==> src/rtl/lu_issue_ctrl_pkg.sv <==
// Shared constants and types for the logic-unit issue controller.
// Op-select encodings, FSM state encoding and datapath width.
package lu_issue_ctrl_pkg;

   localparam int unsigned LU_DATA_W = 32;

   localparam logic [1:0] LU_OP_NONE = 2'b00;
   localparam logic [1:0] LU_OP_AND  = 2'b01;
   localparam logic [1:0] LU_OP_OR   = 2'b10;
   localparam logic [1:0] LU_OP_XOR  = 2'b11;

   typedef enum logic [1:0] {
      StIdle   = 2'b00,
      StSettle = 2'b01,
      StResp   = 2'b10
   } lu_state_e;

endpackage

==> src/rtl/lu_settle_cnt.sv <==
// Loadable 4-bit down-counter timing the logic unit settle window.
// Load has priority over decrement; zero is decoded from the register.
module lu_settle_cnt (
   input  logic       clk,
   input  logic       rst_n,
   input  logic       load,
   input  logic [3:0] load_val,
   input  logic       dec,
   output logic       zero
);

   logic [3:0] cnt_q, cnt_d;

   always_comb begin
      cnt_d = cnt_q;
      if (load) begin
         cnt_d = load_val;
      end else if (dec && (cnt_q != 4'd0)) begin
         cnt_d = cnt_q - 4'd1;
      end
   end

   always_ff @(posedge clk or negedge rst_n) begin
      if (!rst_n) begin
         cnt_q <= 4'd0;
      end else begin
         cnt_q <= cnt_d;
      end
   end

   assign zero = (cnt_q == 4'd0);

endmodule

==> src/rtl/lu_issue_ctrl.sv <==
// Requester-side sequencer for the 32-bit AND/OR/XOR logic unit: launches
// registered operands, waits the settle window, returns the captured result.
module lu_issue_ctrl
   import lu_issue_ctrl_pkg::*;
#(
   parameter int unsigned SETTLE_CYCLES = 2,
   parameter int unsigned CNT_W         = 16
) (
   input  logic                 clk,
   input  logic                 rst_n,
   input  logic                 req_valid,
   output logic                 req_ready,
   input  logic [LU_DATA_W-1:0] req_a,
   input  logic [LU_DATA_W-1:0] req_b,
   input  logic [1:0]           req_op,
   output logic [LU_DATA_W-1:0] lu_a,
   output logic [LU_DATA_W-1:0] lu_b,
   output logic [1:0]           lu_f,
   input  logic [LU_DATA_W-1:0] lu_out,
   output logic                 rsp_valid,
   input  logic                 rsp_ready,
   output logic [LU_DATA_W-1:0] rsp_data,
   output logic                 rsp_zero,
   output logic                 rsp_illegal,
   output logic                 busy,
   output logic [CNT_W-1:0]     op_count
);

   localparam logic [3:0] SettleLoad = 4'(SETTLE_CYCLES - 1);

   lu_state_e            state_q, state_d;
   logic [LU_DATA_W-1:0] lu_a_q, lu_a_d;
   logic [LU_DATA_W-1:0] lu_b_q, lu_b_d;
   logic [1:0]           lu_f_q, lu_f_d;
   logic [LU_DATA_W-1:0] rsp_data_q, rsp_data_d;
   logic                 rsp_zero_q, rsp_zero_d;
   logic                 rsp_illegal_q, rsp_illegal_d;
   logic [CNT_W-1:0]     op_count_q, op_count_d;
   logic                 cnt_load, cnt_dec, cnt_zero;

   lu_settle_cnt u_settle_cnt (
      .clk      (clk),
      .rst_n    (rst_n),
      .load     (cnt_load),
      .load_val (SettleLoad),
      .dec      (cnt_dec),
      .zero     (cnt_zero)
   );

   always_comb begin
      state_d       = state_q;
      lu_a_d        = lu_a_q;
      lu_b_d        = lu_b_q;
      lu_f_d        = lu_f_q;
      rsp_data_d    = rsp_data_q;
      rsp_zero_d    = rsp_zero_q;
      rsp_illegal_d = rsp_illegal_q;
      op_count_d    = op_count_q;
      cnt_load      = 1'b0;
      cnt_dec       = 1'b0;
      unique case (state_q)
         StIdle: begin
            if (req_valid) begin
               lu_a_d = req_a;
               lu_b_d = req_b;
               lu_f_d = req_op;
               if (req_op == LU_OP_NONE) begin
                  // Illegal op has nothing to settle; answer at once.
                  rsp_data_d    = '0;
                  rsp_zero_d    = 1'b1;
                  rsp_illegal_d = 1'b1;
                  state_d       = StResp;
               end else begin
                  cnt_load = 1'b1;
                  state_d  = StSettle;
               end
            end
         end
         StSettle: begin
            if (cnt_zero) begin
               rsp_data_d    = lu_out;
               rsp_zero_d    = (lu_out == '0);
               rsp_illegal_d = 1'b0;
               state_d       = StResp;
            end else begin
               cnt_dec = 1'b1;
            end
         end
         StResp: begin
            if (rsp_ready) begin
               op_count_d = op_count_q + CNT_W'(1);
               state_d    = StIdle;
            end
         end
         default: state_d = StIdle;
      endcase
   end

   always_ff @(posedge clk or negedge rst_n) begin
      if (!rst_n) begin
         state_q       <= StIdle;
         lu_a_q        <= '0;
         lu_b_q        <= '0;
         lu_f_q        <= '0;
         rsp_data_q    <= '0;
         rsp_zero_q    <= 1'b0;
         rsp_illegal_q <= 1'b0;
         op_count_q    <= '0;
      end else begin
         state_q       <= state_d;
         lu_a_q        <= lu_a_d;
         lu_b_q        <= lu_b_d;
         lu_f_q        <= lu_f_d;
         rsp_data_q    <= rsp_data_d;
         rsp_zero_q    <= rsp_zero_d;
         rsp_illegal_q <= rsp_illegal_d;
         op_count_q    <= op_count_d;
      end
   end

   assign req_ready   = (state_q == StIdle);
   assign rsp_valid   = (state_q == StResp);
   assign busy        = (state_q != StIdle);
   assign lu_a        = lu_a_q;
   assign lu_b        = lu_b_q;
   assign lu_f        = lu_f_q;
   assign rsp_data    = rsp_data_q;
   assign rsp_zero    = rsp_zero_q;
   assign rsp_illegal = rsp_illegal_q;
   assign op_count    = op_count_q;

endmodule

==> config.mk <==
export PLATFORM = asap7
export DESIGN_NAME = lu_issue_ctrl
export DESIGN_NICKNAME = d
export VERILOG_FILES = /design/src/rtl/lu_issue_ctrl_pkg.sv /design/src/rtl/lu_settle_cnt.sv /design/src/rtl/lu_issue_ctrl.sv
export SDC_FILE = /design/constraint.sdc
export NUM_CORES = 1
export LEC_CHECK = 0
export ABC_AREA = 1
export BUFFER_PORTS_ARGS = -buffer_cell BUFx2_ASAP7_75t_R
export CORE_MARGIN = 3
export CORE_UTILIZATION = 36
export CORNER = WC
export CTS_CLUSTER_SIZE = 24
export DETAILED_ROUTE_END_ITERATION = 6
export GPL_TIMING_DRIVEN = 0
export PLACE_DENSITY = 0.63
export SYNTH_ARGS = -nofsm -noshare
export SYNTH_HDL_FRONTEND = slang
export SYNTH_HIERARCHICAL = 1
export SYNTH_MINIMUM_KEEP_SIZE = 0
export SYNTH_SLANG_ARGS = --single-unit
==> constraint.sdc <==
# times in ps, capacitances in fF
create_clock -name clk -period 525 [get_ports clk]
set_input_delay 52.5 -clock clk [delete_from_list [all_inputs] [get_ports clk]]
set_output_delay 52.5 -clock clk [all_outputs]
set_load 10 [all_outputs]
==> asap7_excerpts/config.mk <==
# Some lines of asap7/config.mk
# A value set with ?= is a default, which the design's own settings replace.
export DONT_USE_CELLS          = *x1p*_ASAP7* *xp*_ASAP7*
export DONT_USE_CELLS          += SDF* ICG*
export IO_PLACER_H             ?= M4
export IO_PLACER_V             ?= M5
export MIN_ROUTING_LAYER       ?= M2
export MIN_CLK_ROUTING_LAYER   ?= M4
export MAX_ROUTING_LAYER       ?= M7
==> asap7_excerpts/tech.lef <==
# Some lines of asap7/lef/asap7_tech_1x_201209.lef
LAYER M2
  TYPE ROUTING ;
  DIRECTION HORIZONTAL ;
  WIDTH 0.018 ;
  PITCH 0.045 0.036 ;
END M2
LAYER M3
  TYPE ROUTING ;
  DIRECTION VERTICAL ;
  PITCH 0.036 ;
  WIDTH 0.018 ;
END M3
LAYER M4
  TYPE ROUTING ;
  DIRECTION HORIZONTAL ;
  PITCH 0.048 ;
  WIDTH 0.024 ;
END M4
LAYER M5
  TYPE ROUTING ;
  DIRECTION VERTICAL ;
  PITCH 0.048 ;
  WIDTH 0.024 ;
END M5
LAYER M6
  TYPE ROUTING ;
  DIRECTION HORIZONTAL ;
  PITCH 0.064 ;
  WIDTH 0.032 ;
END M6
LAYER M7
  TYPE ROUTING ;
  DIRECTION VERTICAL ;
  PITCH 0.064 ;
  WIDTH 0.032 ;
  TYPE ROUTING ;
  DIRECTION VERTICAL ;
END M7
# Some lines of asap7/lef/asap7sc7p5t_28_R_1x_220121a.lef
SITE asap7sc7p5t
  CLASS CORE ;
  SIZE 0.054 BY 0.270 ;
END asap7sc7p5t
==> asap7_excerpts/setRC.tcl <==
# Some lines of asap7/setRC.tcl
# Resistance in kohm and capacitance in fF, per um of wire. Final timing uses extracted values instead.
set_layer_rc -layer M2 -resistance 4.62311E-02 -capacitance 1.84542E-01
set_layer_rc -layer M3 -resistance 3.63251E-02 -capacitance 1.53955E-01
set_layer_rc -layer M4 -resistance 2.03083E-02 -capacitance 1.89434E-01
set_layer_rc -layer M5 -resistance 1.93005E-02 -capacitance 1.71593E-01
set_layer_rc -layer M6 -resistance 1.18619E-02 -capacitance 1.76146E-01
set_layer_rc -layer M7 -resistance 1.25311E-02 -capacitance 1.47030E-01
set_wire_rc -signal -resistance 3.23151E-02 -capacitance 1.73323E-01
set_wire_rc -clock -resistance 5.13971E-02 -capacitance 1.44549E-01
==> asap7_excerpts/cells.lib <==
/* Excerpt of the cell library that the flow read, with its values unchanged. Cells: for some kinds
   of gate, the type with the most total area after synthesis of run 1. Some cells of the worst
   setup path after synthesis of run 1 are included. Some of that path's arcs have their delay
   table, in full. Where several tables fit an arc's edges, the slowest sets its delay; tables that
   set no delay on this path are left out. The other tables are samples, cut to their first index
   points. All files have the units and conditions of the first. Other cells, attributes and tables
   are omitted. */
/* asap7/lib/NLDM/asap7sc7p5t_AO_RVT_SS_nldm_211120.lib.gz */
library (asap7sc7p5t_AO_RVT_SS_nldm_211120) {
  delay_model : table_lookup;
  capacitive_load_unit (1,ff);
  leakage_power_unit : "1pW";
  time_unit : "1ps";
  voltage_unit : "1V";
  nom_temperature : 100;
  nom_voltage : 0.63;
  operating_conditions (PVT_0P63V_100C) {
    process : 1;
    temperature : 100;
    voltage : 0.63;
  }
  cell (AO21x1_ASAP7_75t_R) {
    area : 0.08748;
    leakage_power () {
      value : 1595.57;
    }
    pin (Y) {
      direction : output;
      function : "(A1 * A2) + (B)";
    }
    pin (A1) {
      direction : input;
      capacitance : 0.514506;
      rise_capacitance : 0.514506;
      fall_capacitance : 0.50706;
    }
    pin (A2) {
      direction : input;
      capacitance : 0.528252;
      rise_capacitance : 0.528014;
      fall_capacitance : 0.528252;
    }
    pin (B) {
      direction : input;
      capacitance : 0.529141;
      rise_capacitance : 0.525341;
      fall_capacitance : 0.529141;
    }
  }
}
/* asap7/lib/NLDM/asap7sc7p5t_INVBUF_RVT_SS_nldm_220122.lib.gz */
library (asap7sc7p5t_INVBUF_RVT_SS_nldm_211120) {
  lu_table_template (delay_template_7x7_x1) {
    variable_1 : input_net_transition;
    variable_2 : total_output_net_capacitance;
  }
  cell (BUFx4f_ASAP7_75t_R) {
    area : 0.11664;
    pin (Y) {
      direction : output;
      function : "A";
      timing () {
        related_pin : "A";
        timing_sense : positive_unate;
        timing_type : combinational;
        cell_fall (delay_template_7x7_x1) {
          index_1 ("5, 10, 20, 40, 80, 160, 320");
          index_2 ("2.88, 5.76, 11.52, 23.04, 46.08, 92.16, 184.32");
          values ( \
            "26.1504, 30.6915, 38.5073, 52.9436, 81.122, 137.164, 249.021", \
            "27.8293, 32.3854, 40.1994, 54.6388, 82.803, 138.869, 250.723", \
            "31.4615, 36.0107, 43.8242, 58.2815, 86.4843, 142.525, 254.375", \
            "38.3985, 42.9951, 50.8029, 65.0973, 93.2747, 149.293, 261.172", \
            "48.8847, 53.7715, 61.8424, 76.4233, 104.356, 160.37, 272.261", \
            "62.7543, 67.9813, 76.5821, 91.3971, 119.476, 175.221, 286.27", \
            "80.4485, 86.4202, 95.6443, 110.902, 139.19, 195.069, 306.917" \
          );
        }
      }
    }
    pin (A) {
      direction : input;
      capacitance : 0.948612;
      rise_capacitance : 0.948612;
      fall_capacitance : 0.947817;
    }
  }
}
/* asap7/lib/NLDM/asap7sc7p5t_OA_RVT_SS_nldm_211120.lib.gz */
library (asap7sc7p5t_OA_RVT_SS_nldm_211120) {
  lu_table_template (delay_template_7x7_x1) {
    variable_1 : input_net_transition;
    variable_2 : total_output_net_capacitance;
  }
  cell (OAI21x1_ASAP7_75t_R) {
    area : 0.11664;
    pin (Y) {
      direction : output;
      function : "(!A1 * !A2) + (!B)";
      timing () {
        related_pin : "B";
        timing_sense : negative_unate;
        timing_type : combinational;
        when : "(!A1 * A2)";
        cell_fall (delay_template_7x7_x1) {
          index_1 ("5, 10, 20, 40, 80, 160, 320");
          index_2 ("0.72, 1.44, 2.88, 5.76, 11.52, 23.04, 46.08");
          values ( \
            "11.4153, 14.6976, 21.1678, 33.7366, 58.9104, 109.034, 209.31", \
            "12.956, 16.2643, 22.6897, 35.372, 60.4675, 110.628, 210.918", \
            "16.2831, 19.6217, 26.0018, 38.6751, 63.8983, 114.026, 214.193", \
            "21.2404, 25.5968, 32.918, 45.6785, 70.674, 120.624, 220.797", \
            "27.8851, 33.9448, 43.7124, 59.3138, 84.8061, 134.846, 234.697", \
            "37.1255, 45.199, 58.4517, 79.5789, 112.051, 162.29, 262.003", \
            "50.0386, 60.8046, 78.3693, 106.97, 150.131, 216.462, 319.775" \
          );
        }
      }
    }
    pin (A1) {
      direction : input;
      capacitance : 1.02824;
      rise_capacitance : 1.02824;
      fall_capacitance : 1.01848;
    }
    pin (A2) {
      direction : input;
      capacitance : 0.874367;
      rise_capacitance : 0.874367;
      fall_capacitance : 0.872499;
    }
    pin (B) {
      direction : input;
      capacitance : 1.16756;
      rise_capacitance : 1.16664;
      fall_capacitance : 1.16756;
    }
  }
}
/* asap7/lib/NLDM/asap7sc7p5t_SEQ_RVT_SS_nldm_220123.lib */
library (asap7sc7p5t_SEQ_RVT_SS_nldm_220123) {
  lu_table_template (delay_template_7x7) {
    variable_1 : input_net_transition;
    variable_2 : total_output_net_capacitance;
  }
  power_lut_template (passive_power_template_7x1) {
    variable_1 : input_transition_time;
  }
  cell (DFFASRHQNx1_ASAP7_75t_R) {
    area : 0.37908;
    leakage_power () {
      value : 4004.39;
    }
    pin (QN) {
      direction : output;
      function : "IQN";
      timing () {
        related_pin : "CLK";
        timing_sense : non_unate;
        timing_type : rising_edge;
        cell_fall (delay_template_7x7) {
          index_1 ("5, 10, 20, 40, 80, 160, 320");
          index_2 ("0.72, 1.44, 2.88, 5.76, 11.52, 23.04, 46.08");
          values ( \
            "80.3453, 89.6984, 103.894, 124.444, 157.11, 215.258, 327.35", \
            "82.1774, 91.5516, 105.75, 126.286, 158.988, 217.08, 329.112", \
            "85.879, 95.2297, 109.433, 129.978, 162.66, 220.817, 332.963", \
            "92.7843, 102.134, 116.347, 136.878, 169.595, 227.733, 339.94", \
            "103.8, 113.186, 127.4, 147.952, 180.674, 238.76, 350.848", \
            "119.48, 128.851, 143.06, 163.615, 196.357, 254.443, 366.515", \
            "141.763, 151.05, 165.217, 185.76, 218.484, 276.574, 388.898" \
          );
        }
      }
    }
    pin (CLK) {
      direction : input;
      capacitance : 0.433982;
      rise_capacitance : 0.433982;
      fall_capacitance : 0.433396;
      internal_power () {
        when : "(!D * !RESETN * !SETN * !QN)";
        rise_power (passive_power_template_7x1) {
          index_1 ("5, 10");
          values ( \
            "0.212268, 0.210696" \
          );
        }
      }
    }
    pin (D) {
      direction : input;
      capacitance : 0.527811;
      rise_capacitance : 0.527811;
      fall_capacitance : 0.521693;
    }
    pin (RESETN) {
      direction : input;
      capacitance : 0.704025;
      rise_capacitance : 0.704025;
      fall_capacitance : 0.701066;
    }
    pin (SETN) {
      direction : input;
      capacitance : 1.02641;
      rise_capacitance : 1.02641;
      fall_capacitance : 1.0259;
    }
    ff (IQN,IQNN) {
      clear : "!SETN";
      clocked_on : "CLK";
      next_state : "!D";
      preset : "!RESETN";
    }
  }
}
/* asap7/lib/NLDM/asap7sc7p5t_SIMPLE_RVT_SS_nldm_211120.lib.gz */
library (asap7sc7p5t_SIMPLE_RVT_SS_nldm_211120) {
  cell (NOR2x1_ASAP7_75t_R) {
    area : 0.08748;
    leakage_power () {
      value : 1352.53;
    }
    pin (Y) {
      direction : output;
      function : "(!A * !B)";
    }
    pin (A) {
      direction : input;
      capacitance : 0.940205;
      rise_capacitance : 0.913092;
      fall_capacitance : 0.940205;
    }
    pin (B) {
      direction : input;
      capacitance : 0.955654;
      rise_capacitance : 0.955654;
      fall_capacitance : 0.953931;
    }
  }
}
### Yosys cells after proc, flatten, opt, wreduce, memory -nomap -nowiden

Cells that the tools add are included.

* register bits: 122
* logic and storage cells: 52

* $add $sub $neg: 2
* equal/unequal tests: 6
* multiplexer cells: 22
* reductions and logical operators: 13

Operators with widths (number)
* 32-bit two-way mux: 3
* 32-bit one-hot mux with 2 select lines: 1
* 32-bit logical NOT: 1
* 16-bit by 1-bit adder with 16-bit output, second input constant: 1
* 1-bit two-way mux: 9
* 2-bit two-way mux: 4
* 4-bit two-way mux: 2
* 2-bit one-hot mux with 3 select lines: 1
* 2-bit nonzero test: 3
* 2-bit logical NOT: 2
* 4-bit logical NOT: 1
* 2-bit by 1-bit inequality test with 1-bit output, second input constant: 2
* 2-bit inequality test, second input constant: 2
* 1-bit one-hot mux with 2 select lines: 2
* 2-bit AND reduction: 2
* 4-bit AND reduction: 1
* 4-bit nonzero test: 1
* 4-bit by 1-bit subtractor with 4-bit output, second input constant: 1
* 3-bit AND reduction: 1
* 2-bit by 1-bit equality test with 1-bit output, second input constant: 1
* 2-bit equality test, second input constant: 1
* 1-bit logical AND: 1

### Longest topological paths before layout

Gate-level depths: netlist of run 1.

* word-level depth: 6
* gate-level depth with buffers: 10

### Cells and area by module

Netlist of run 1, hierarchy kept.

Modules (own cells, without submodules)
* lu_issue_ctrl: times used 1, cells an instance 553, area each 80.015 sq um, seq. area each 44.731 sq um
* lu_settle_cnt: times used 1, cells an instance 34, area each 4.578 sq um, seq. area each 1.516 sq um

### Least setup slack after synthesis of run 1

Ideal clock, no wire load.

* kind: reg-to-reg
* start: register state_q[1]
* end: register u_settle_cnt.cnt_q[2]
* data arrival time: 462.4 ps
* data required time: 488.7 ps
* setup slack: 26.2 ps
* stages on the path, launching flop included: 11
* path buffers: 4
* period minus slack after synthesis: 498.8 ps
* path through: DFFASRHQNx1 AND3x1 BUFx2 BUFx3 BUFx3 AND2x2 BUFx4f INVx2 OR2x2 OAI21x1 OAI21x1

* elaborated cells between the ends (all ways): 7
* classes of those cells: eq/ne: 1; mux: 3; reduce/logical: 3

RTL lines
* start: declaration: line lu_issue_ctrl.sv:31 `lu_state_e state_q, state_d;`
* start signal: assignment: line lu_issue_ctrl.sv:101 `state_q <= StIdle;`
* start signal: assignment: line lu_issue_ctrl.sv:110 `state_q <= state_d;`
* 2-bit logical NOT (*): line lu_issue_ctrl.sv:61 `unique case (state_q)`
* 1-bit two-way mux (*): line lu_issue_ctrl.sv:61
* net cnt_load: line lu_issue_ctrl.sv:39 `logic cnt_load, cnt_dec, cnt_zero;`
* 4-bit two-way mux or 2-bit nonzero test (tied branches)
* end signal: assignment: line lu_settle_cnt.sv:27 `cnt_q <= cnt_d;`
* end: declaration: line lu_settle_cnt.sv:12 `logic [3:0] cnt_q, cnt_d;`

Mark *: on every way through the listed nets, which the timed path passes. The rest lies on a longest branch.
A chain may end at the register's enable or synchronous reset.

### Worst setup path after layout of run 1

Ends and elaborated chain as after synthesis.

### Cells and area after synthesis of run 1, for the excerpt's cell types

Cells by type
* DFFASRHQNx1: number 122, area 46.248 sq um
* NOR2x1: number 115, area 10.060 sq um
* AO21x1: number 88, area 7.698 sq um
* OAI21x1: number 8, area 0.933 sq um
* BUFx4f: number 1, area 0.117 sq um
* types not in the excerpt (23): number 253, area 19.537 sq um
* total: number 587, area 84.593 sq um

### Worst setup path after synthesis of run 1, arc by arc

Ideal clock, no wire load.

* kind: reg-to-reg
* launch clock arrival: 0.0 ps

Arcs
* DFFASRHQNx1: timing arc CLK->QN, edges rise->fall, slew at the input 0.0 ps, fanout 5, load 7.12 fF, arc delay 130.3 ps, arrival at the output 130.3 ps
* AND3x1: timing arc A->Y, edges fall->fall, slew at the input 99.2 ps, fanout 1, load 0.51 fF, arc delay 40.0 ps, arrival at the output 170.3 ps
* BUFx2: timing arc A->Y, edges fall->fall, slew at the input 13.6 ps, fanout 8, load 4.13 fF, arc delay 38.7 ps, arrival at the output 209.0 ps
* BUFx3: timing arc A->Y, edges fall->fall, slew at the input 27.8 ps, fanout 10, load 7.34 fF, arc delay 44.6 ps, arrival at the output 253.5 ps
* BUFx3: timing arc A->Y, edges fall->fall, slew at the input 31.6 ps, fanout 10, load 5.24 fF, arc delay 42.1 ps, arrival at the output 295.7 ps
* AND2x2: timing arc B->Y, edges fall->fall, slew at the input 25.0 ps, fanout 1, load 0.95 fF, arc delay 33.9 ps, arrival at the output 329.6 ps
* BUFx4f: timing arc A->Y, edges fall->fall, slew at the input 13.2 ps, fanout 6, load 4.83 fF, arc delay 32.1 ps, arrival at the output 361.7 ps
* INVx2: timing arc A->Y, edges fall->rise, slew at the input 19.4 ps, fanout 6, load 6.01 fF, arc delay 29.2 ps, arrival at the output 390.9 ps
* OR2x2: timing arc B->Y, edges rise->rise, slew at the input 45.7 ps, fanout 1, load 1.17 fF, arc delay 38.3 ps, arrival at the output 429.2 ps
* OAI21x1: timing arc B->Y, edges rise->fall, slew at the input 16.2 ps, fanout 1, load 0.87 fF, arc delay 15.7 ps, arrival at the output 444.9 ps
* OAI21x1: timing arc A2->Y, edges fall->rise, slew at the input 19.3 ps, fanout 1, load 0.53 fF, arc delay 17.5 ps, arrival at the output 462.4 ps

* data arrival time: 462.4 ps
* data required time: 488.7 ps
* setup slack: 26.2 ps

==> impl_metrics.json, run 1 <==
{
  "status": "completed",
  "fin_crit_ps": 484,
  "dieWidth_um": 21.3,
  "crit_path_max_incr_delay_ps": 92,
  "drtPass1Iterations": 3,
  "dpl.hpwl_um": 1940,
  "grt_overflow": 0,
  "num_antenna_cells": 0,
  "setup_ws_ps": 41.1,
  "critPathMaxFanout": 10,
  "yosysSeqAreaShare_pct": 54.7,
  "synth.top_cell.area_share_pct": 54.7,
  "finalSetupTns_ps": 0,
  "cts_num_sinks": 122,
  "numCtsBuffers": 17,
  "placed_cells": 1042,
  "path_cells": "AND3x1 -> BUFx2 -> BUFx3 -> BUFx3 -> AND2x2 -> BUFx4f -> INVx2 -> OR2x2 -> OAI21x1 -> OAI21x1",
  "drc_errors": 0,
  "dp_slack_ps": -24.4,
  "synth.top_cells.by_area": "DFFASRHQNx1, NOR2x1, AO21x1",
  "slew_headroom_pct": 65.0,
  "initial_core_util_pct": 37.3,
  "reg2reg_from": "state_q[1]$_DFFE_PN0P_",
  "ys_ff_latch": 122,
  "grt_use_total_pct": 6.68,
  "dr_total_vias": 7095,
  "fillCellCount": 1229,
  "via_per_inst": 5.55,
  "grt_max_degree": 54,
  "avgSynthCellArea_um2": 0.144,
  "wl_per_cell_um": 1.99,
  "startpoint_type": "flip-flop",
  "m2_usage_pct": 13.0,
  "ys_types": 28,
  "fin_nets": 1257,
  "syn2layout_area_growth_pct": 54.1,
  "grt_use_m3_pct": 12.3,
  "worst-r2r-cell-count": 10,
  "timing.rr.end": "u_settle_cnt/cnt_q[2]$_DFFE_PN0P_",
  "cts-root-buf": "BUFx4",
  "finClkSkew_ps": 8.21,
  "core_area_um2": 227,
  "synthCells": 587,
  "yosys.area.top_type": "DFFASRHQNx1",
  "leakage_uw": 1.33,
  "cp-end-kind": "flip-flop",
  "setup_viol": 0,
  "die_h_um": 21.3,
  "use_m4_pct": 4.53,
  "fmax_mhz": 2070,
  "vdd_drop_max_uv": 3900,
  "grt.busiest_layer": "M2",
  "yosys_warnings": 33,
  "routed_wirelength_um": 2540,
  "grt_pass1_vias": 6824,
  "maxSlewViolCount": 0,
  "clkTransAtPathRegs_ps": 23,
  "worstSetupEndpoint": "u_settle_cnt/cnt_q[2]$_DFFE_PN0P_",
  "finalWeightedCongestion": 0.522,
  "min_period_over_period_pct": 92.2,
  "cap_violations": 0,
  "portBuffers": 220,
  "drt_iter0_markers": 150,
  "clk_latency_ps": 122,
  "grt_setup_unrepaired": "false",
  "startpoint": "state_q[1]$_DFFE_PN0P_",
  "grt_first_pass_wirelength_um": 3810,
  "ant_nets": 0,
  "worst_pin_slew_ps": 112,
  "cts.path.max_buffers": 2,
  "crit_arrival_ps": 570,
  "ios": 221,
  "drive_gt1_share_pct": 44.4,
  "synth_area_um2": 84.6,
  "htree_levels": 4,
  "hp-class": "in2reg",
  "die_area_um2": 455,
  "mostFrequentLayoutCells": "BUFx2, INVx1, TIEHIx1",
  "cp_slowest_cell": "DFFASRHQNx1",
  "num_rows": 55,
  "required_ps": 611,
  "worst-setup-path-type": "reg2reg",
  "r2r_slack_ps": 41,
  "fin_util_pct": 57.4,
  "layoutNonFillerInstCount": 1278,
  "hold_viol_final": 0,
  "power.density_nw_per_um2": 11600,
  "cts_tree": "done",
  "layout_commonest_cell": "BUFx2"
}
## what timing repair did
item / 4_1_cts / 5_1_grt
setup buffers: 2 / 0
setup endpoints to repair: 2 / 0
hold buffers: 201 / 1
endpoints found under the hold margin: 138 / 1
## per-stage QoR
step,hold slack [ps],area [µm²],total power [µW]
floorplan,24.3,90.0,1070
CTS,0.732,130,1520
global placement,83.3,109,1250
detailed placement,65.4,110,1260
finish,12.4,130,1510
global route,3.53,130,1560
## power by group
| part | internal [µW] | switching [µW] | leakage (µW) |
|---|---|---|---|
| Clock | 149 | 90.6 | 0.106 |
| Sequential | 344 | 72.6 | 0.271 |
| Combinational | 258 | 592 | 0.958 |
## area by class of cell
class                      instances  area (µm²)  share of cell area [%]
multi-input combinational        297        29.9                    23.0
tap                              110        3.21                    2.46
sequential                       122        46.2                    35.5
tie                              126        5.51                    4.23
timing repair buffer             426        31.8                    24.4
inverter                         144        6.40                    4.91
buffer                            21        1.90                    1.45
clock inverter                     7       0.612                   0.470
clock buffer                      25        4.71                    3.61
## worst min path at each step
stage          cells past startpoint                       to  slack (ps)               startpoint
3_3_place_gp                       1  rsp_data[4]$_DFFE_PN0P_          83  rsp_data[4]$_DFFE_PN0P_
4_1_cts                            4   state_q[1]$_DFFE_PN0P_         0.7                rsp_ready
3_5_place_dp                       1     lu_b[10]$_DFFE_PN0P_          65                    rst_n
2_1_floorplan                      0      lu_a[0]$_DFFE_PN0P_          24                    rst_n
5_1_grt                            4      lu_b[5]$_DFFE_PN0P_           4                 req_b[5]
6_report                           4      lu_b[5]$_DFFE_PN0P_          12                 req_b[5]
## flip-flops by register name (all words and copies together) (netlist names)
| signal | cells |
|---|---|
| lu_a | 32 |
| lu_b | 32 |
| rsp_data | 32 |
| op_count | 16 |
| u_settle_cnt/cnt_q | 4 |
| lu_f | 2 |
| state_q | 2 |
| rsp_illegal | 1 |
| rsp_zero | 1 |
## logic make-up (layout without fill, tap and decap cells)
| logic type | after synthesis | in the layout | synth area share (%) |
|---|---|---|---|
| AND/OR/NAND/NOR | 166 | 166 | 19.3 |
| other | 3 | 126 | 0.155 |
| XOR/XNOR | 10 | 10 | 1.90 |
| AO/OA/AOI/OAI | 121 | 121 | 14.2 |
| flip-flops | 122 | 122 | 54.7 |
| buffers and inverters | 165 | 623 | 9.81 |
## synth_stat cells, drive strengths merged
master	number
NOR3	2
TIELO	1
TIEHI	2
OAI21	8
OR3	1
DFFASRHQN	122
NAND3	12
OA21	3
XOR2	10
AOI21	5
OAI22	17
INV	144
AO21	88
AND3	4
BUF	21
OR2	2
NOR2	119
AND2	9
NAND2	17
## worst max-delay path, delay by kind of cell, from the launching register on
family	cells	cell delay, ps
flops	1	92
buf+inv	5	210
simple gates	3	110
compound gates	2	35
## layer usage
metal,wire length (µm),up-vias,share of wire (%)
M1,-,2771,-
M2,866,3740,34
M3,1100,426,43
M4,365,152,14
M5,209,6,8.2
M6,0,0,0
M7,0,-,0
No activity file was read; power rests on OpenSTA's default activity.
==> run 2, diff against run 1 <==
--- a/config.mk
+++ b/config.mk
@@ -8,14 +8,13 @@
 export ABC_AREA = 1
 export BUFFER_PORTS_ARGS = -buffer_cell BUFx2_ASAP7_75t_R
 export CORE_MARGIN = 3
-export CORE_UTILIZATION = 36
+export CORE_UTILIZATION = 50
 export CORNER = WC
 export CTS_CLUSTER_SIZE = 24
 export DETAILED_ROUTE_END_ITERATION = 6
 export GPL_TIMING_DRIVEN = 0
-export PLACE_DENSITY = 0.63
+export PLACE_DENSITY = 0.81
+export SKIP_LAST_GASP = 1
 export SYNTH_ARGS = -nofsm -noshare
 export SYNTH_HDL_FRONTEND = slang
-export SYNTH_HIERARCHICAL = 1
-export SYNTH_MINIMUM_KEEP_SIZE = 0
 export SYNTH_SLANG_ARGS = --single-unit
==> impl_metrics.json, run 2 <==
{
  "status": "completed",
  "yosysSeqAreaShare_pct": 52.6,
  "grt_first_pass_wirelength_um": 4040,
  "routed_wirelength_um": 2700,
  "hold_viol_final": 0,
  "die_area_um2": 371,
  "power.density_nw_per_um2": 10500,
  "grt_use_total_pct": 8.73,
  "clk_latency_ps": 123,
  "setup_viol": 0,
  "avgSynthCellArea_um2": 0.142,
  "hp-class": "in2reg",
  "cap_violations": 0,
  "synth_most_common_cell": "INVx1",
  "hold_path_end": "lu_b[31]$_DFFE_PN0P_",
  "fmax_mhz": 2140,
  "clkTransAtPathRegs_ps": 22,
  "ant_nets": 0,
  "synth.top_cell.area_share_pct": 52.6,
  "drtPass1Iterations": 4,
  "finClkSkew_ps": 8.28,
  "grt_setup_unrepaired": "false",
  "core_area_um2": 171,
  "drive_gt1_share_pct": 42.6,
  "grt_pass1_vias": 7457,
  "finalSetupTns_ps": 0,
  "critPathMaxFanout": 10,
  "synthCells": 619,
  "vdd_drop_max_uv": 3970,
  "via_per_inst": 5.84,
  "whs_ps": 11.2,
  "synth.top_cells.by_area": "DFFASRHQNx1, NOR2x1, OAI21x1",
  "synth_commonest_cells": "INVx1, DFFASRHQNx1, NOR2x1",
  "cp-end-kind": "flip-flop",
  "dr_total_vias": 7541,
  "cts_setup_buffers": 0,
  "timing.rr.end": "rsp_data[7]$_DFFE_PN0P_",
  "dieWidth_um": 19.3,
  "mostFrequentLayoutCells": "BUFx2, INVx1, DFFASRHQNx1, TIEHIx1, NOR2x1",
  "min_period_over_period_pct": 89.1,
  "maxSlewViolCount": 0,
  "ios": 221,
  "crit_arrival_ps": 577,
  "portBuffers": 220,
  "dpl.hpwl_um": 1920,
  "drt_iter0_markers": 100,
  "num_antenna_cells": 0,
  "cts_num_sinks": 122,
  "layout_commonest_cell": "BUFx2",
  "yosys_most_used_dff": "DFFASRHQNx1",
  "yosys.area.top_type": "DFFASRHQNx1",
  "die_h_um": 19.3,
  "finalWeightedCongestion": 0.554,
  "min_path_cells": 4,
  "slew_headroom_pct": 24.0,
  "worst-setup-path-type": "reg2reg",
  "cts-root-buf": "BUFx4",
  "ys_ff_latch": 122,
  "r2r_slack_ps": 57,
  "numCtsBuffers": 17,
  "fin_crit_ps": 468,
  "cts_tree": "done",
  "htree_levels": 4,
  "num_rows": 48,
  "grt_overflow": 0,
  "syn2layout_area_growth_pct": 50.8,
  "min_from": "req_b[31]",
  "startpoint_type": "flip-flop",
  "wl_per_cell_um": 2.09,
  "synth_area_um2": 87.9,
  "reg2reg_from": "state_q[1]$_DFFE_PN0P_",
  "cts_resized": 0,
  "worst-r2r-cell-count": 8,
  "leakage_uw": 1.34,
  "cts.path.max_buffers": 2,
  "initial_core_util_pct": 51.3,
  "worst_pin_slew_ps": 243,
  "fin_nets": 1285,
  "wl_m3_um": 1220,
  "yosys_warnings": 1,
  "drc_errors": 0,
  "grt_max_degree": 49,
  "drt-m2-wl_um": 813,
  "route.m4.wl_um": 478,
  "required_ps": 634,
  "ys_types": 24,
  "ys_async_sr_fraction_pct": 100
}
-- run 2: changes by cell type in the layout (fill, tap and decap cells not counted), moves of 5 or more --
cell     previous run  this run
OAI21x1             8        67
NAND2x1            11        50
AO21x1             88        70
OAI22x1            17         0
NOR2x1            115       102
INVx1             139       130
NAND3x1            11         2
BUFx2             434       442
AOI21x1             5        12
BUFx3               7         2
BUFx6f              5         0
-- run 2: power by group --
group	leakage, µW	switching (µW)	internal (µW)
clock	0.0984	95.1	131
sequential	0.273	57.3	305
combinational	0.965	562	235
-- run 2: logic make-up (layout without fill, tap and decap cells) --
| group | Yosys count | count (layout) | synth area share, % |
|---|---|---|---|
| DFF | 122 | 122 | 52.6 |
| xor gates and xnor gates | 9 | 9 | 1.64 |
| AOI/OAI and AO/OA | 152 | 152 | 17.8 |
| and+or+nand+nor | 175 | 175 | 18.3 |
| buffers and inverters | 160 | 616 | 9.60 |
| other | 1 | 122 | 0.0498 |
-- run 2: per-layer routing --
metal / vias up / track usage (%) / part of all wire (%)
M1: 2877 / - / -
M2: 3938 / 16.4 / 30
M3: 601 / 16.7 / 45
M4: 121 / 6.58 / 18
M5: 4 / 3.51 / 6.7
M6: 0 / 0 / 0
M7: - / 0 / 0
-- run 2: worst max-delay path by stage --
stage	start	end	cells after the start
after detailed placement	state_q[1]$_DFFE_PN0P_	rsp_zero$_DFFE_PN0P_	8
after global placement	state_q[1]$_DFFE_PN0P_	rsp_zero$_DFFE_PN0P_	8
final	state_q[1]$_DFFE_PN0P_	rsp_data[7]$_DFFE_PN0P_	8
after global routing	state_q[1]$_DFFE_PN0P_	rsp_data[6]$_DFFE_PN0P_	8
after CTS	state_q[1]$_DFFE_PN0P_	rsp_data[5]$_DFFE_PN0P_	8
after floorplan	state_q[0]$_DFFE_PN0P_	rsp_data[11]$_DFFE_PN0P_	8
-- run 2: area by class of cell --
class                   count  area (µm²)
tie cells                 122        5.34
fillers                   765        38.9
clock buffers              20        3.92
well taps                  96        2.80
repair buffers            424        31.6
plain buffers              26        2.49
inverters                 134        5.95
clock inverters            12        1.09
flip-flops and latches    122        46.2
multi-input cells         336        33.2
-- run 2: critical path, stage by stage (launching register included) --
cell         delay, ps
DFFASRHQNx1        121
INVx3               34
NOR2x2              42
INVx3               27
AOI21x1             58
NOR2x2              42
NAND2x2             57
BUFx12f             48
OAI21x1             17
-- run 2: metrics by stage --
| stage | utilization (%) | cell area, µm² | total power (µW) | setup WS (ps) | std cells |
|---|---|---|---|---|---|
| floorplan | - | 93.2 | 977 | 20.6 | 740 |
| global placement | 65.3 | 112 | 1130 | 61.8 | 1056 |
| detailed placement | 65.8 | 113 | 1140 | 58.2 | 1058 |
| CTS | 77.3 | 133 | 1380 | 58.8 | 1291 |
| global route | 77.3 | 133 | 1430 | 34.5 | 1292 |
| finish | 77.3 | 133 | 1390 | 57.1 | 1292 |
-- run 2: repair_timing --
item                       4_1_cts  5_1_grt
setup endpoints to repair        0        0
hold buffers                   201        1
hold endpoints to repair       139        5
==> run 3, diff against run 2 <==
==> constraint.sdc (replaced) <==
# times in ps, capacitances in fF
create_clock -name clk -period 525 [get_ports clk]
set_input_delay 26.25 -clock clk [delete_from_list [all_inputs] [get_ports clk]]
set_output_delay 26.25 -clock clk [all_outputs]
set_load 10 [all_outputs]
==> impl_metrics.json, run 3 (same netlist as run 2, synthesis figures left out) <==
{
  "required_ps": 614,
  "fin_util_pct": 81.7,
  "cts-root-buf": "BUFx4",
  "setup_viol": 0,
  "finalPower_uw": 1480,
  "drc_errors": 0,
  "cts_resized": 0,
  "portBuffers": 220,
  "drive_gt1_share_pct": 47.1,
  "wl_per_cell_um": 2.14,
  "route.m4.wl_um": 518,
  "status": "completed",
  "crit_arrival_ps": 581,
  "mostFrequentLayoutCells": "BUFx2, INVx1, DFFASRHQNx1, TIEHIx1, NOR2x1",
  "initial_core_util_pct": 51.3,
  "dpl.hpwl_um": 1920,
  "worst-setup-path-type": "reg2reg",
  "cts_setup_buffers": 0,
  "numCtsBuffers": 17,
  "ant_nets": 0,
  "fin_nets": 1387,
  "critPathMaxFanout": 10,
  "htree_levels": 4,
  "hold_buffers": 221,
  "syn2layout_area_growth_pct": 59.3,
  "clk_latency_ps": 123,
  "hold_viol_final": 0,
  "fillCellCount": 688,
  "finClkSkew_ps": 8.42,
  "hp-class": "in2async",
  "die_area_um2": 371,
  "reg2reg_from": "state_q[0]$_DFFE_PN0P_",
  "worst-r2r-cell-count": 7,
  "routed_wirelength_um": 2980,
  "finalSetupTns_ps": 0,
  "leakage_uw": 1.45,
  "fmax_mhz": 2030,
  "drtPass1Iterations": 4,
  "grt_max_degree": 49,
  "vdd_drop_max_uv": 4270,
  "die_h_um": 19.3,
  "grt_overflow": 0,
  "fin_crit_ps": 493,
  "cts.path.max_buffers": 2,
  "grt_pass1_vias": 7686,
  "drt-m2-wl_um": 875,
  "dieWidth_um": 19.3,
  "cts_num_sinks": 122,
  "core_area_um2": 171,
  "timing.rr.end": "lu_b[6]$_DFFE_PN0P_",
  "final_cell_area_um2": 140,
  "ios": 221,
  "drt_iter0_markers": 143,
  "cts_tree": "done",
  "grt_setup_unrepaired": "false",
  "num_rows": 48,
  "place_area_um2": 113,
  "top_layer": "M6",
  "dr_total_vias": 8253,
  "clkTransAtPathRegs_ps": 22,
  "grt_first_pass_wirelength_um": 4210,
  "maxSlewViolCount": 0,
  "cap_violations": 0,
  "grt_use_total_pct": 9.11,
  "startpoint_type": "flip-flop",
  "r2r_slack_ps": 32,
  "via_per_inst": 5.92,
  "worst_pin_slew_ps": 259,
  "cp-end-kind": "flip-flop",
  "min_period_over_period_pct": 93.8,
  "layout_commonest_cell": "BUFx2",
  "slew_headroom_pct": 19.0,
  "wl_m3_um": 1380,
  "power.density_nw_per_um2": 10600,
  "num_antenna_cells": 0,
  "finalWeightedCongestion": 0.554
}
## run 3: cell types whose count changed in the layout (fill, tap and decap cells not counted)
cell	previous run	this run
BUFx2	442	544
## run 3: worst max path at each step
stage	start	to	slack [ps]	depth (start not counted)
2_1_floorplan	state_q[0]$_DFFE_PN0P_	rsp_data[11]$_DFFE_PN0P_	21	8
3_3_place_gp	state_q[1]$_DFFE_PN0P_	rsp_zero$_DFFE_PN0P_	62	8
3_5_place_dp	state_q[1]$_DFFE_PN0P_	rsp_zero$_DFFE_PN0P_	58	8
4_1_cts	state_q[0]$_DFFE_PN0P_	lu_b[9]$_DFFE_PN0P_	41	7
5_1_grt	state_q[0]$_DFFE_PN0P_	lu_b[6]$_DFFE_PN0P_	18	7
6_report	state_q[0]$_DFFE_PN0P_	lu_b[6]$_DFFE_PN0P_	32	7
## run 3: per-layer routing
metal,global-route usage [%],vias to the layer above
M5,3.88,2
M6,0,0
M7,0,-
M2,16.6,4316
M4,7.06,133
M3,17.5,721
M1,-,3081
## run 3: area by class of cell
cell class              count  area, µm²  area share [%]
flip-flops and latches    122       46.2            33.0
clock inverters            12       1.09           0.781
inverters                 134       5.95            4.25
well taps                  96       2.80            2.00
plain buffers              26       2.49            1.78
multi-input cells         336       33.2            23.7
tie cells                 122       5.34            3.81
clock buffers              20       3.92            2.80
repair buffers            526       39.0            27.9
## run 3: power breakdown
part           switching [µW]  leakage [µW]  total [µW]  internal (µW)
sequential               58.7         0.273         364            305
clock                    95.7        0.0984         226            131
combinational             590          1.08         890            298
## run 3: critical path: stages, from the launching register on
cell,delay (ps)
DFFASRHQNx1,138
NAND2x2,49
NOR2x1,58
BUFx3,61
BUFx2,65
NOR2x1,26
AO21x1,30
BUFx2,28
## run 3: through the flow
| stage | cells | setup slack, ps | hold slack (ps) |
|---|---|---|---|
| floorplan | 740 | 20.6 | -2.00 |
| global placement | 1056 | 61.8 | 62.6 |
| detailed placement | 1058 | 58.2 | 50.2 |
| CTS | 1311 | 41.5 | -61.8 |
| global route | 1394 | 17.6 | -0.0241 |
| finish | 1394 | 32.3 | 5.15 |
